## src/rtl/stim_pkg.sv

```systemverilog
// rtl/stim_pkg.sv - shared state and trigger-source encodings for the stim trigger scheduler
package stim_pkg;

  // Scheduler states; 2'b11 is unused and recovers to ST_IDLE.
  typedef enum logic [1:0] {
    ST_IDLE    = 2'b00,
    ST_STIM    = 2'b01,
    ST_REFRACT = 2'b10
  } stim_state_e;

  // Source of the current or most recently accepted trigger.
  typedef enum logic [1:0] {
    SRC_NONE = 2'b00,
    SRC_DISC = 2'b01,
    SRC_SW   = 2'b10
  } stim_src_e;

endpackage

```

## src/rtl/stim_trigger_scheduler_tick_counter.sv

```systemverilog
// rtl/stim_trigger_scheduler_tick_counter.sv - sample-tick counter with clear and terminal-count flag
module stim_trigger_scheduler_tick_counter #(
  parameter int CNT_W = 16
) (
  input  logic             dataclk,
  input  logic             reset,
  input  logic             clear,
  input  logic             tick,
  input  logic [CNT_W-1:0] target,
  output logic             done
);

  logic [CNT_W-1:0] count;
  logic [CNT_W-1:0] count_inc;

  // Equality against the target on the tick that would reach it; the count never wraps.
  assign count_inc = count + CNT_W'(1);
  assign done      = tick & (count_inc == target);

  // Count ticks since the last clear.
  always_ff @(posedge dataclk) begin
    if (!reset) begin
      count <= '0;
    end else if (clear) begin
      count <= '0;
    end else if (tick) begin
      count <= count_inc;
    end
  end

endmodule

```

## src/rtl/stim_trigger_scheduler.sv

```systemverilog
// rtl/stim_trigger_scheduler.sv - stimulation trigger arbiter with pulse and refractory timing
module stim_trigger_scheduler
  import stim_pkg::*;
#(
  parameter int CNT_W  = 16,
  parameter int DROP_W = 8
) (
  input  logic              dataclk,
  input  logic              reset,
  input  logic              sample_clk,
  input  logic              enable,
  input  logic [1:0]        trig_en,
  input  logic              disc_stim,
  input  logic              sw_trig,
  input  logic [CNT_W-1:0]  pulse_width,
  input  logic [CNT_W-1:0]  refractory,
  output logic              stim_out,
  output logic [1:0]        stim_src,
  output logic              busy,
  output logic              disc_fsm_mode,
  output logic [DROP_W-1:0] drop_count
);

  logic             sample_clk_q;
  logic             sample_tick;
  logic             sw_pending;
  logic             disc_req;
  logic             sw_req;
  logic             any_req;
  stim_state_e      state_q;
  stim_state_e      state_d;
  stim_src_e        src_q;
  stim_src_e        src_d;
  logic [CNT_W-1:0] pw_q;
  logic [CNT_W-1:0] rf_q;
  logic [CNT_W-1:0] cnt_target;
  logic             cnt_clr;
  logic             cnt_done;
  logic             accept;
  logic             drop_inc;
  logic [DROP_W-1:0] drop_q;

  assign sample_tick = sample_clk & ~sample_clk_q;
  assign disc_req    = sample_tick & disc_stim & trig_en[0];
  assign sw_req      = sample_tick & sw_pending & trig_en[1];
  assign any_req     = disc_req | sw_req;

  // One counter serves both timed states; it is cleared on every state entry.
  assign cnt_target = (state_q == ST_REFRACT) ? rf_q : pw_q;

  stim_trigger_scheduler_tick_counter #(.CNT_W(CNT_W)) u_tick_counter (
    .dataclk (dataclk),
    .reset   (reset),
    .clear   (cnt_clr),
    .tick    (sample_tick),
    .target  (cnt_target),
    .done    (cnt_done)
  );

  assign stim_out      = (state_q == ST_STIM);
  assign busy          = (state_q == ST_STIM) | (state_q == ST_REFRACT);
  assign stim_src      = src_q;
  assign disc_fsm_mode = enable & trig_en[0] & (state_q == ST_IDLE);
  assign drop_count    = drop_q;

  // Next-state, acceptance and drop decisions.
  always_comb begin
    state_d  = state_q;
    src_d    = src_q;
    accept   = 1'b0;
    cnt_clr  = 1'b0;
    drop_inc = 1'b0;
    case (state_q)
      ST_IDLE: begin
        cnt_clr = 1'b1;
        if (any_req) begin
          if (enable) begin
            accept  = 1'b1;
            state_d = ST_STIM;
            src_d   = sw_req ? SRC_SW : SRC_DISC;
          end else begin
            drop_inc = 1'b1;
          end
        end
      end
      ST_STIM: begin
        drop_inc = any_req;
        if (cnt_done) begin
          cnt_clr = 1'b1;
          state_d = (rf_q == '0) ? ST_IDLE : ST_REFRACT;
        end
      end
      ST_REFRACT: begin
        drop_inc = any_req;
        if (cnt_done) begin
          cnt_clr = 1'b1;
          state_d = ST_IDLE;
        end
      end
      default: begin
        cnt_clr  = 1'b1;
        drop_inc = any_req;
        state_d  = ST_IDLE;
      end
    endcase
  end

  // State, source, shadow timing and edge-detect registers.
  always_ff @(posedge dataclk) begin
    if (!reset) begin
      state_q      <= ST_IDLE;
      src_q        <= SRC_NONE;
      sample_clk_q <= 1'b0;
      sw_pending   <= 1'b0;
      pw_q         <= '0;
      rf_q         <= '0;
    end else begin
      state_q      <= state_d;
      src_q        <= src_d;
      sample_clk_q <= sample_clk;
      sw_pending   <= sw_trig | (sw_pending & ~sample_tick);
      if (accept) begin
        pw_q <= (pulse_width == '0) ? CNT_W'(1) : pulse_width;
        rf_q <= refractory;
      end
    end
  end

  // Saturating count of rejected requests.
  always_ff @(posedge dataclk) begin
    if (!reset) begin
      drop_q <= '0;
    end else if (drop_inc && (drop_q != '1)) begin
      drop_q <= drop_q + DROP_W'(1);
    end
  end

endmodule

```

## config.mk

```make
export PLATFORM = ihp-sg13g2
export DESIGN_NAME = stim_trigger_scheduler
export DESIGN_NICKNAME = d
export VERILOG_FILES = /design/src/rtl/stim_pkg.sv /design/src/rtl/stim_trigger_scheduler_tick_counter.sv /design/src/rtl/stim_trigger_scheduler.sv
export SDC_FILE = /design/constraint.sdc
export NUM_CORES = 1
export LEC_CHECK = 0
export BUFFER_PORTS_ARGS = -buffer_cell sg13g2_buf_2
export CORE_UTILIZATION = 51
export DETAILED_ROUTE_END_ITERATION = 8
export HOLD_SLACK_MARGIN = 0.08
export PLACE_DENSITY = 0.71
export REMOVE_ABC_BUFFERS = 1
export SYNTH_ARGS = -nofsm -noshare
export SYNTH_HDL_FRONTEND = slang
export SYNTH_SLANG_ARGS = --single-unit
```

## constraint.sdc

```tcl
create_clock -name dataclk -period 2.14 [get_ports dataclk]
set_input_delay 0.107 -clock dataclk [delete_from_list [all_inputs] [get_ports dataclk]]
set_output_delay 0.107 -clock dataclk [all_outputs]
set_load 0.02 [all_outputs]
```

; Word level (Yosys, flattened, before mapping)
; Cells that the tools add are included.
[totals]
in_bits = 40
word_cells = 58
out_inout_bits = 13
reg_bits = 62
[classes]
n_eq_ne = 8
add_sub_neg = 2
mux = 17
n_reduce_logical = 8
bitwise = 15
[op_table]
columns = op, n
row1 = 16-bit logical NOT, 2
row2 = 16-bit 2-to-1 mux, 2
row3 = 16-bit by 1-bit adder with 16-bit output (second input constant), 1
row4 = 16-bit == test, 1
row5 = 2-bit 2-to-1 mux, 6
row6 = 1-bit AND, 9
row7 = 8-bit by 1-bit adder with 8-bit output (second input constant), 1
row8 = 1-bit 2-to-1 mux, 8
row9 = 8-bit inequality test (second input constant), 1
row10 = 2-bit inequality test (second input constant), 3
row11 = 2-bit one-hot mux with 3 select lines, 1
row12 = 4-bit AND reduction, 1
row13 = 2-bit OR reduction, 2
row14 = 1-bit inverter, 3
row15 = 1-bit OR, 3
row16 = 3-bit AND reduction, 1
row17 = 2-bit by 1-bit == test with 1-bit output (second input constant), 1
row18 = 2-bit == test (second input constant), 1
row19 = 2-bit logical NOT, 1
row20 = 2-bit by 1-bit inequality test with 1-bit output (second input constant), 1
row21 = 1-bit logical AND, 1

; Depth between registers and ports, before layout
; Gate-level depths: netlist (run 1).
[depth]
ltp_word = 8
depth_mapped = 13
ltp_nobuf = 8

; Modules after synthesis
; From an unflattened synthesis (run 1), not the netlist that was laid out.
[unflattened]
hier_cells = 390
area_unflattened_um2 = 6364.8
[modules_own_cells]
columns = module, cells_per_inst, seq_area_each_um2, area_each_um2, instances
row1 = stim_trigger_scheduler, 252, 2253.5, 4238.4, 1
row2 = stim_trigger_scheduler_tick_counter, 138, 783.8, 2126.4, 1

; Worst setup path after synthesis (run 1)
; OpenSTA, ideal clock, no wires.
[synth_path]
path_kind = register to register
startpoint = register state_q[0]
endpoint = register u_tick_counter.count[0]
synth_period_minus_slack_ns = 1.611
required_ns = 2.020
path_buffers = 3
arrival_time_ns = 1.491
path_stages_with_launch = 12
setup_slack_ns = 0.529
setup_time_ns = 0.120
path_cell_list = dfrbpq_1 > nand2b_2 > buf_8 > mux2_2 > a221oi_1 > o21ai_1 > or4_1 > or4_1 > o21ai_1 > buf_8 > buf_16 > nor2_2
[synth_between]
elab_chain_cells = 7
elab_cells_between_ends = 9
cone_classes = eq/ne (3) / mux (3) / bitwise (1) / reduce/logical (2)
[synth_rtl]
columns = item, line
row1 = "start, declared", stim_trigger_scheduler.sv:30  ; stim_state_e state_q;
row2 = "start signal, assigned", stim_trigger_scheduler.sv:118  ; state_q <= state_d;
row3 = 2-bit == test, "stim_trigger_scheduler.sv:49, stim_trigger_scheduler.sv:73"
row4 = 16-bit 2-to-1 mux, stim_trigger_scheduler.sv:49  ; assign cnt_target = (state_q == ST_REFRACT) ? rf_q : pw_q;
row5 = 16-bit == test, stim_trigger_scheduler_tick_counter.sv:18  ; assign done = tick & (count_inc == target);
row6 = 1-bit AND, stim_trigger_scheduler_tick_counter.sv:18
row7 = 1-bit 2-to-1 mux, "stim_trigger_scheduler.sv:88, stim_trigger_scheduler.sv:95"
row8 = 1-bit 2-to-1 mux (*), --
row9 = 2-bit OR reduction (no source line) (*), --
row10 = "end signal, assigned", stim_trigger_scheduler_tick_counter.sv:27  ; count <= count_inc;
row11 = "end, declared", stim_trigger_scheduler_tick_counter.sv:13  ; logic [CNT_W-1:0] count;
; Mark *: on every way between the ends. The rest lies on a longest branch, timed or not.
; A chain may end at the register's enable or synchronous reset.

; Worst setup path in the final report (run 1)
[layout_path]
startpoint = register state_q[0]
endpoint = register rf_q[11]
[layout_between]
elab_chain_cells = 2
[layout_rtl]
columns = item, line
row1 = 2-bit logical NOT, stim_trigger_scheduler.sv:73  ; case (state_q)
row2 = 1-bit 2-to-1 mux, stim_trigger_scheduler.sv:73
row3 = "end signal, assigned", stim_trigger_scheduler.sv:124  ; rf_q <= refractory;
row4 = "end, declared", stim_trigger_scheduler.sv:35  ; logic [CNT_W-1:0] rf_q;
; No other way between the ends.

==> flow_metrics.py, run 1 <==
metrics = {
    "outcome": {
        "status": "complete, but fails checks",
        "violated_checks": "max-fanout violations",
    },
    "floorplanning": {
        "effective_utilization_at_floorplan": 0.520,
        "tap-cell-count": 0,
        "die_height_um": 150,
        "num_rows": 30,
        "die-area_sq_um": 22500,
        "die_width_um": 150,
        "pin_count": 53,
        "fp.coreArea_sq_um": 13000,
    },
    "placed_design": {
        "placed_area_sq_um": 7540,
        "hpwl_dp_um": 9310,
        "globalplace.congestion": 0.496,
        "number_of_instances_in_the_placed_design": 499,
        "port_buffers": 52,
    },
    "yosys": {
        "synthesis_stage_register_bit_count": 62,
        "netlist-cell-type-count": 34,
        "yosys-mux-area-fraction": 0.134,
        "synthSimpleGateAreaFrac": 0.245,
        "avgSynthCellArea_sq_um": 17.3,
        "post_synth_xor_area_fraction": 0.0730,
        "share_of_the_synthesized_area_in_compound_gates_ao_oa_aoi_oai": 0.0402,
        "synth_comb_area_leader": "simple AND/OR/NAND/NOR gates",
        "number_of_synthesis_warnings": 1,
        "synth.yosys.seq_area_share": 0.449,
        "synth_cells": 390,
        "synth_ff_type": "sg13g2_dfrbpq_1",
        "synthesis.area_sq_um": 6760,
    },
    "final_layout": {
        "layout.cells.most_common_list": "sg13g2_dfrbpq_1, sg13g2_tiehi, sg13g2_buf_2",
        "design.final.nets": 594,
        "post_route_cells_drive_above_1_share": 0.157,
        "area_of_the_multi_input_gates_sq_um": 3330,
        "util_after_layout": 0.656,
        "seqCellArea_sq_um": 3040,
        "instances_no_fill": 554,
        "syn_to_final_growth_pct": 26.2,
        "design_area_sq_um": 8530,
        "diodes": 0,
        "filler_cell_count": 639,
    },
    "routing": {
        "drcViolationCount": 0,
        "ant_nets": 0,
        "detail_route.vias_per_cell": 5.34,
        "dr_total_vias": 2960,
        "first_iter_violations": 137,
        "finalWirelength_um": 12100,
        "drt_pre_antenna_iters": 4,
        "routedWlPerCell_um": 21.8,
    },
    "sta": {
        "max_fanout_violation_count": 1,
        "worst_pin_slew_ps": 373,
        "final.min_clock_period_ps": 1970,
        "finalClockSkew_ps": 11.5,
        "finalSetupViolCount": 0,
        "fin_hold_ws_ps": 216,
        "relative_slew_slack": 0.851,
        "finalMaxSlewViolations": 0,
        "fmax_mhz": 507,
        "period_share": 0.921,
        "finalHoldViolations": 0,
        "final.setup.tns_ps": 0,
        "setup_repair_after_global_routing_missed_its_margin": "no",
    },
    "min_path": {
        "min-delay-path-class": "in2reg",
    },
    "critical_path": {
        "setup.worst_path.start_class": "flip-flop",
        "critical_path.slowest_cell": "sg13g2_dlygate4sd3_1",
        "critPathRequiredTime_ps": 2350,
        "worst_path_most_repeated_cell": "sg13g2_and2_1",
        "worst_path_largest_cell_delay_ps": 360,
        "critPathTopFamily": "simple AND/OR/NAND/NOR gates",
        "timing.critical_path.fanout_max": 8,
        "path_class": "reg2reg",
        "cp-end-kind": "flip-flop",
        "timing.critical_path.cells": "nor3_1 -> and2_1 -> buf_8 -> buf_1 -> mux2_1 -> and2_1 -> dlygate4sd3_1",
        "worst-endpoint-arrival_ps": 2190,
        "critical_path_buf_inv_count": 3,
    },
    "global_routing": {
        "grt.total_usage": 0.0772,
        "grt_pass1_wl_um": 19400,
        "antenna_found_initial": 0,
        "pin_count_of_the_biggest_net_entering_global_routing": 17,
        "globalRouteOverflowTotal": 0,
        "via_count_of_the_first_global_routing_pass": 3072,
    },
    "pwr": {
        "ir_drop_v": 0.00326,
        "p_per_area_nw_per_um2": 314,
        "cellLeakagePower_nw": 332,
    },
    "cts": {
        "cts.reportedPaths.clkPinSlew_ps": 30,
        "post-cts-setup-buffers": 0,
        "cts_tree": "done",
        "tritoncts.num_buffers": 17,
        "cts-htree-levels": 4,
        "clkSinkCount": 62,
        "worstSkewPairLatency_ps": 340,
        "clockRootBuffer": "sg13g2_buf_4",
        "cts_max_path_buffers": 2,
    },
    "run": {
        "max_cap_violations": 0,
    },
}
==> stage by stage <==
step | setup WS (ps) | power (mW)
finish | 168 | 2.68
global route | 17.9 | 2.77
CTS | 131 | 2.69
detailed placement | 199 | 1.76
global placement | 292 | 1.76
floorplan | -8.11 | 1.70
==> registers in the layout, indices dropped and copies added (netlist names) <==
register and cells:
pw_q 16, rf_q 16, u_tick_counter.count 16, drop_count 8
state_q 2, stim_src 2, sample_clk_q 1, sw_pending 1
==> tightest hold or removal path: cells and delay by family <==
kind	cells	cell delay, ps
AO/OA/AOI/OAI	1	60
buffers and inverters	2	110
AND/OR/NAND/NOR	3	180
XOR/XNOR	1	60
==> power by group <==
group          switching, mW  internal [mW]
combinational         0.0749          0.106
clock                  0.326          0.565
sequential            0.0103           1.59
total                  0.412           2.26
==> cell usage after synthesis (4+ instances only) <==
| master | number | area [sq um] |
|---|---|---|
| sg13g2_and2_1 | 49 | 445 |
| sg13g2_buf_2 | 5 | 45.4 |
| sg13g2_xor2_1 | 13 | 189 |
| sg13g2_nor2_2 | 10 | 109 |
| sg13g2_o21ai_1 | 12 | 109 |
| sg13g2_nor4_1 | 9 | 98.0 |
| sg13g2_mux2_1 | 49 | 889 |
| sg13g2_buf_8 | 4 | 94.3 |
| sg13g2_and3_1 | 5 | 63.5 |
| sg13g2_nand3_1 | 8 | 72.6 |
| sg13g2_or2_1 | 7 | 63.5 |
| sg13g2_nor2_1 | 17 | 123 |
| sg13g2_nand2b_1 | 7 | 63.5 |
| sg13g2_xnor2_1 | 21 | 305 |
| sg13g2_a21oi_1 | 8 | 72.6 |
| sg13g2_nor2b_1 | 11 | 99.8 |
| sg13g2_inv_1 | 13 | 70.8 |
| sg13g2_a22oi_1 | 7 | 75.9 |
| sg13g2_dfrbpq_1 | 62 | 3040 |
| sg13g2_nand2_1 | 20 | 145 |
| sg13g2_nor3_1 | 11 | 99.8 |
| sg13g2_nand4_1 | 12 | 131 |
| sg13g2_buf_1 | 14 | 102 |
==> cell type report <==
| type | count | share of cell area |
|---|---|---|
| clock buffer | 17 | 0.0459 |
| clock inverter | 2 | 0.00128 |
| inverter | 13 | 0.00829 |
| multi-input combinational | 288 | 0.390 |
| sequential | 62 | 0.356 |
| tie | 62 | 0.0527 |
| timing repair buffer | 110 | 0.145 |
==> kinds of logic after synthesis <==
kind of cell           count (synthesis)
multiplexers                          50
XOR/XNOR                              34
AND/OR/NAND/NOR                      176
buffers and inverters                 39
flip-flops                            62
other                                  1
AO/OA/AOI/OAI                         28
==> worst paths after layout <==
| check | start | to | slack [ps] | cells after the start |
|---|---|---|---|---|
| hold reg to reg | drop_count[7] | drop_count[7] | 310 | 2 |
| setup reg to reg | state_q[0] | rf_q[11] | 170 | 7 |
| setup / recovery | state_q[0] | rf_q[11] | 170 | 7 |
| hold / removal | trig_en[0] | drop_count[0] | 220 | 7 |
==> layer usage <==
layer,vias to the layer above,GRT usage,wire (um)
Metal1,1633,-,-
Metal2,1303,0.197,6750
Metal3,24,0.121,5170
Metal4,0,0,141
Metal5,-,0,0
==> what timing repair did <==
| action | in CTS | in global routing |
|---|---|---|
| gates resized for setup | 0 | 1 |
| hold buffers | 36 | 0 |
| endpoints found under the hold margin | 36 | 0 |
| setup endpoints to repair | 0 | 6 |
Note: power is estimated with default switching activity, not from simulation.
==> run 2, diff against run 1 <==
PLACE_DENSITY = 0.74   (was 0.71)
clock period = 1.7 ns   (was 2.14 ns; I/O delays follow)
==> run 2 against run 1 <==
Compared with the run above: combinational power up 31%; cell count up 5.1%; highest routed layer unchanged; design area up 3.4%; power up 27%; non-clock buffer count up 28; the run ends with max-fanout violations, negative setup slack unresolved; global-route usage up 0.51 points.
==> flow_metrics.py, run 2 (synthesis results as in run 1) <==
metrics = {
    "routing": {
        "detail_route.vias_per_cell": 5.35,
        "dr_total_vias": 3114,
        "finalWirelength_um": 13000,
        "ant_nets": 0,
        "drt_pre_antenna_iters": 4,
        "drcViolationCount": 0,
        "first_iter_violations": 184,
        "routedWlPerCell_um": 22.3,
    },
    "min_path": {
        "min-delay-path-class": "in2reg",
        "worstHoldStart": "trig_en[0]",
        "hold_end": "drop_count[7]",
        "whs_path_depth": 7,
    },
    "pwr": {
        "power_spent_charging_and_discharging_nets_uw": 531,
        "register_share_of_total_power": 0.596,
        "p_per_area_nw_per_um2": 384,
        "cellLeakagePower_nw": 325,
        "p_comb_frac": 0.070,
        "p_int_mw": 2.86,
        "power.share.switching": 0.157,
        "power_mw": 3.39,
        "pwr-share-clk": 0.334,
        "ir_drop_v": 0.00901,
    },
    "cts": {
        "worstSkewPairLatency_ps": 340,
        "tritoncts.num_buffers": 17,
        "cts_tree": "done",
        "clockRootBuffer": "sg13g2_buf_4",
        "cts.reportedPaths.clkPinSlew_ps": 30,
        "cts_max_path_buffers": 2,
        "clkSinkCount": 62,
        "cts-htree-levels": 4,
    },
    "sta": {
        "postLayoutSetupSlackWorst_ps": -1.46,
        "final.min_clock_period_ps": 1700,
        "relative_slew_slack": 0.904,
        "fin_hold_ws_ps": 187,
        "period_share": 1.00,
        "final.setup.tns_ps": -2.24,
        "finalHoldViolations": 0,
        "finalClockSkew_ps": 6.27,
        "finalMaxSlewViolations": 0,
        "fmax_mhz": 588,
        "worst_pin_slew_ps": 242,
        "setup_repair_after_global_routing_missed_its_margin": "yes",
        "finalSetupViolCount": 2,
        "max_fanout_violation_count": 1,
    },
    "floorplanning": {
        "die_height_um": 150,
        "num_rows": 30,
        "die_width_um": 150,
        "pin_count": 53,
        "fp.coreArea_sq_um": 13000,
        "die-area_sq_um": 22500,
        "effective_utilization_at_floorplan": 0.520,
        "tap-cell-count": 0,
    },
    "global_routing": {
        "pin_count_of_the_biggest_net_entering_global_routing": 17,
        "grt_pass1_wl_um": 20500,
        "globalRouteOverflowTotal": 0,
        "grt.total_usage": 0.0823,
        "via_count_of_the_first_global_routing_pass": 3292,
        "antenna_found_initial": 0,
    },
    "outcome": {
        "status": "complete, but fails checks",
        "violated_checks": "max-fanout violations, negative setup slack",
    },
    "critical_path": {
        "reg2reg_setup_slack_ps": -1,
        "critPathRequiredTime_ps": 1920,
        "reg2reg_from": "state_q[0]",
        "setup.worst_path.start_class": "flip-flop",
        "timing.critical_path.cells": "nand2b_2 -> buf_1 -> mux2_1 -> xnor2_1 -> mux2_1 -> o21ai_1 -> nand3_1 -> o21ai_1 -> buf_2 -> buf_2 -> nor2_2",
        "worst-endpoint-arrival_ps": 1920,
        "worst_path_largest_cell_delay_ps": 190,
        "timing.critical_path.fanout_max": 7,
        "rr_endpoint": "u_tick_counter.count[11]",
        "r2r.worst_path.cells": 11,
        "cp-end-kind": "flip-flop",
        "critical_path.slowest_cell": "sg13g2_mux2_1",
        "path_class": "reg2reg",
    },
    "final_layout": {
        "syn_to_final_growth_pct": 30.5,
        "layout_top_registers": "pw_q (16), rf_q (16), u_tick_counter.count (16)",
        "layout.cells.most_common": "sg13g2_tiehi",
        "design_area_sq_um": 8830,
        "post_route_cells_drive_above_1_share": 0.175,
        "layout.cells.most_common_list": "sg13g2_tiehi, sg13g2_dfrbpq_1, sg13g2_buf_2",
        "design.final.nets": 622,
        "diodes": 0,
        "instances_no_fill": 582,
        "util_after_layout": 0.679,
    },
    "placed_design": {
        "placed_area_sq_um": 7620,
        "place_worst_setup_slack_ps": -106,
        "globalplace.congestion": 0.513,
        "hpwl_dp_um": 9520,
        "port_buffers": 52,
        "number_of_instances_in_the_placed_design": 512,
    },
    "run": {
        "max_cap_violations": 0,
    },
}
-- run 2: cell types whose count changed in the layout (fill, tap and decap cells not counted), sizes merged --
cell / change
buf: +27
dlygate4sd3: +1
-- run 2: how the worst max path moves through the flow --
stage | startpoint | end | slack (ps)
after global routing | state_q[0] | u_tick_counter.count[11] | -80
after detailed placement | state_q[0] | u_tick_counter.count[15] | -110
final | state_q[0] | u_tick_counter.count[11] | -1
after global placement | state_q[0] | u_tick_counter.count[15] | -40
after floorplan | state_q[0] | u_tick_counter.count[15] | -450
after CTS | state_q[0] | u_tick_counter.count[15] | -2
-- run 2: layer usage --
layer / GRT usage / part of all wire / vias to the layer above / routed length, um
Metal3: 0.128 / 0.40 / 81 / 5250
Metal4: 0.00143 / 0.031 / 0 / 403
Metal1: - / - / 1687 / -
Metal5: 0 / 0 / - / 0
Metal2: 0.210 / 0.57 / 1346 / 7350
-- run 2: power by group through the flow --
stage / logic (mW) / registers (mW) / clock network, mW
floorplan: 0.103 / 2.03 / 0
global placement: 0.172 / 2.04 / 0
detailed placement: 0.175 / 2.04 / 0
CTS: 0.230 / 2.02 / 1.16
global route: 0.260 / 2.02 / 1.22
finish: 0.238 / 2.02 / 1.13
-- run 2: layout make-up --
| class | count | area [sq um] |
|---|---|---|
| Inverter | 13 | 70.8 |
| Tie cell | 62 | 450 |
| Fill cell | 593 | 4180 |
| Clock buffer | 17 | 392 |
| Timing Repair Buffer | 138 | 1500 |
| Clock inverter | 2 | 10.9 |
| Sequential cell | 62 | 3040 |
| Multi-Input combinational cell | 288 | 3370 |
-- run 2: worst max-delay path, delay by kind of cell (launching register included) --
family,cells,cell delay (ps)
mux,2,350
buf+inv,3,340
simple gates,3,340
compound gates,2,260
flops,1,170
xor+xnor,1,130
-- run 2: timing repair --
item,CTS,global route
pin swaps,4,18
setup buffers,5,9
hold buffers,37,0
setup endpoints to repair,17,18
endpoints found under the hold margin,38,0
resized for setup,7,13
==> run 3, diff against run 2 <==
HOLD_SLACK_MARGIN = 0.15   (was 0.08)
PLACE_DENSITY = 0.75   (was 0.74)
==> run 3 against run 2 <==
Compared with the run above: fmax down 0.60%; die area unchanged; routed wire length down 1.6%; the run still ends with max-fanout violations, negative setup slack unresolved; critical endpoint is now u_tick_counter.count[10]; highest routed layer unchanged; non-clock buffer count down 5; critical path depth down 1; first-iteration DRC count down 19%; hold slack better by 3.7 ps; core utilization down 0.67 points; clock skew up 0.80 ps; largest cell class unchanged; setup slack worse by 10 ps; combinational power down 2%.
==> flow_metrics.py, run 3 (synthesis results as in run 1) <==
metrics = {
    "critical_path": {
        "reg2reg_from": "state_q[0]",
        "setup.worst_path.start_class": "flip-flop",
        "critical_path.slowest_cell": "sg13g2_or4_1",
        "reg2reg_setup_slack_ps": -10,
        "worst_path_largest_cell_delay_ps": 230,
        "timing.critical_path.cells": "nand2b_2 -> buf_4 -> mux2_1 -> xor2_1 -> mux2_1 -> a22oi_1 -> or4_1 -> o21ai_1 -> buf_4 -> nor2_2",
        "cp-end-kind": "flip-flop",
        "path_class": "reg2reg",
        "critPathRequiredTime_ps": 1920,
        "timing.critical_path.fanout_max": 8,
        "worst-endpoint-arrival_ps": 1930,
        "critical_path_buf_inv_count": 2,
        "rr_endpoint": "u_tick_counter.count[10]",
        "r2r.worst_path.cells": 10,
        "critPathTopFamily": "simple AND/OR/NAND/NOR gates",
    },
    "final_layout": {
        "diodes": 0,
        "instances_no_fill": 577,
        "design_area_sq_um": 8740,
        "filler_cell_count": 609,
        "design.final.nets": 617,
        "syn_to_final_growth_pct": 29.2,
        "area_of_the_multi_input_gates_sq_um": 3340,
        "seqCellArea_sq_um": 3040,
        "layout_top_registers": "pw_q (16), rf_q (16), u_tick_counter.count (16)",
        "post_route_cells_drive_above_1_share": 0.159,
        "layout.cells.most_common_list": "sg13g2_dfrbpq_1, sg13g2_tiehi, sg13g2_buf_2",
    },
    "routing": {
        "first_iter_violations": 149,
        "routedWlPerCell_um": 22.2,
        "finalWirelength_um": 12800,
        "drcViolationCount": 0,
        "ant_nets": 0,
        "dr_total_vias": 3090,
        "detail_route.vias_per_cell": 5.36,
        "drt_pre_antenna_iters": 4,
    },
    "pwr": {
        "power_spent_charging_and_discharging_nets_uw": 523,
        "power.share.switching": 0.155,
        "ir_drop_v": 0.00563,
        "power_mw": 3.38,
        "p_per_area_nw_per_um2": 386,
        "p_comb_frac": 0.069,
        "cellLeakagePower_nw": 325,
        "pwr-share-clk": 0.333,
        "p_int_mw": 2.85,
        "register_share_of_total_power": 0.598,
    },
    "floorplanning": {
        "die_width_um": 150,
        "fp.coreArea_sq_um": 13000,
        "tap-cell-count": 0,
        "die-area_sq_um": 22500,
        "die_height_um": 150,
        "num_rows": 30,
        "effective_utilization_at_floorplan": 0.520,
        "pin_count": 53,
    },
    "sta": {
        "fmax_mhz": 584,
        "finalClockSkew_ps": 7.08,
        "worst_pin_slew_ps": 268,
        "finalSetupViolCount": 8,
        "finalMaxSlewViolations": 0,
        "postLayoutSetupSlackWorst_ps": -11.7,
        "relative_slew_slack": 0.893,
        "fin_hold_ws_ps": 191,
        "final.min_clock_period_ps": 1710,
        "max_fanout_violation_count": 1,
        "finalHoldViolations": 0,
        "setup_repair_after_global_routing_missed_its_margin": "yes",
        "period_share": 1.01,
    },
    "min_path": {
        "whs_path_depth": 7,
        "hold_end": "drop_count[7]",
        "min-delay-path-class": "in2reg",
        "worstHoldStart": "trig_en[0]",
    },
    "placed_design": {
        "globalplace.congestion": 0.503,
        "number_of_instances_in_the_placed_design": 513,
        "port_buffers": 52,
        "placed_area_sq_um": 7630,
        "place_worst_setup_slack_ps": -9.07,
        "hpwl_dp_um": 9660,
    },
    "cts": {
        "clkSinkCount": 62,
        "cts_tree": "done",
        "cts-htree-levels": 4,
        "cts_max_path_buffers": 2,
        "tritoncts.num_buffers": 17,
        "worstSkewPairLatency_ps": 340,
        "clockRootBuffer": "sg13g2_buf_4",
        "cts.reportedPaths.clkPinSlew_ps": 30,
    },
    "global_routing": {
        "grt_pass1_wl_um": 20300,
        "globalRouteOverflowTotal": 0,
        "grt.total_usage": 0.0809,
        "antenna_found_initial": 0,
        "pin_count_of_the_biggest_net_entering_global_routing": 17,
        "via_count_of_the_first_global_routing_pass": 3257,
    },
    "outcome": {
        "status": "complete, but fails checks",
        "violated_checks": "max-fanout violations, negative setup slack",
    },
    "run": {
        "max_cap_violations": 0,
    },
}
==> run 3: cell count changes in the layout (fill, tap and decap cells not counted), sizes merged <==
cell and delta:
buf -5
==> run 3: area by class of cell <==
| class | count | share of cell area |
|---|---|---|
| Inverter | 13 | 0.00810 |
| Multi-Input combinational cell | 288 | 0.383 |
| Tie cell | 62 | 0.0515 |
| Clock buffer | 17 | 0.0448 |
| Clock inverter | 2 | 0.00125 |
| Sequential cell | 62 | 0.348 |
| Timing Repair Buffer | 133 | 0.164 |
==> run 3: layer usage <==
| layer | wire length, um | track usage | part of all wire |
|---|---|---|---|
| Metal2 | 7290 | 0.210 | 0.57 |
| Metal3 | 5150 | 0.123 | 0.40 |
| Metal4 | 355 | 0.00123 | 0.028 |
| Metal5 | 0 | 0 | 0 |
==> run 3: worst max-delay path by stage <==
| stage | endpoint | from | cells past startpoint |
|---|---|---|---|
| 2_1_floorplan | u_tick_counter.count[15] | state_q[0] | 8 |
| 3_3_place_gp | u_tick_counter.count[15] | state_q[0] | 10 |
| 3_5_place_dp | u_tick_counter.count[10] | state_q[1] | 10 |
| 4_1_cts | u_tick_counter.count[10] | state_q[0] | 10 |
| 5_1_grt | u_tick_counter.count[10] | state_q[0] | 10 |
| 6_report | u_tick_counter.count[10] | state_q[0] | 10 |
==> run 3: worst reg2reg max path: cells and delay by family, from the launching register on <==
kind	cells	stage delay [ps]
buffers and inverters	2	310
AO/OA/AOI/OAI	2	230
multiplexers	2	280
AND/OR/NAND/NOR	3	450
flip-flops	1	180
XOR/XNOR	1	150
==> run 3: power by group through the flow <==
stage                     Combinational [mW]  Clock, mW  Sequential, mW
after floorplan                        0.103          0            2.03
after global placement                 0.171          0            2.04
after global routing                   0.254       1.22            2.02
after CTS                              0.227       1.15            2.02
after detailed placement               0.174          0            2.04
final                                  0.234       1.12            2.02
==> run 3: what timing repair did <==
| item | CTS | global route |
|---|---|---|
| pin swaps | 3 | 6 |
| hold endpoints to repair | 39 | 0 |
| hold buffers | 37 | 0 |
| setup buffers | 2 | 6 |
| resized for setup | 4 | 5 |
| endpoints found under the setup margin | 15 | 17 |
==> run 3: metrics by stage <==
| step | utilization | TNS (ps) |
|---|---|---|
| 2_1_floorplan | - | -7050 |
| 3_3_place_gp | 0.586 | 0 |
| 3_5_place_dp | 0.586 | -19.7 |
| 4_1_cts | 0.666 | 0 |
| 5_1_grt | 0.672 | -1170 |
| 6_report | 0.672 | -46.0 |
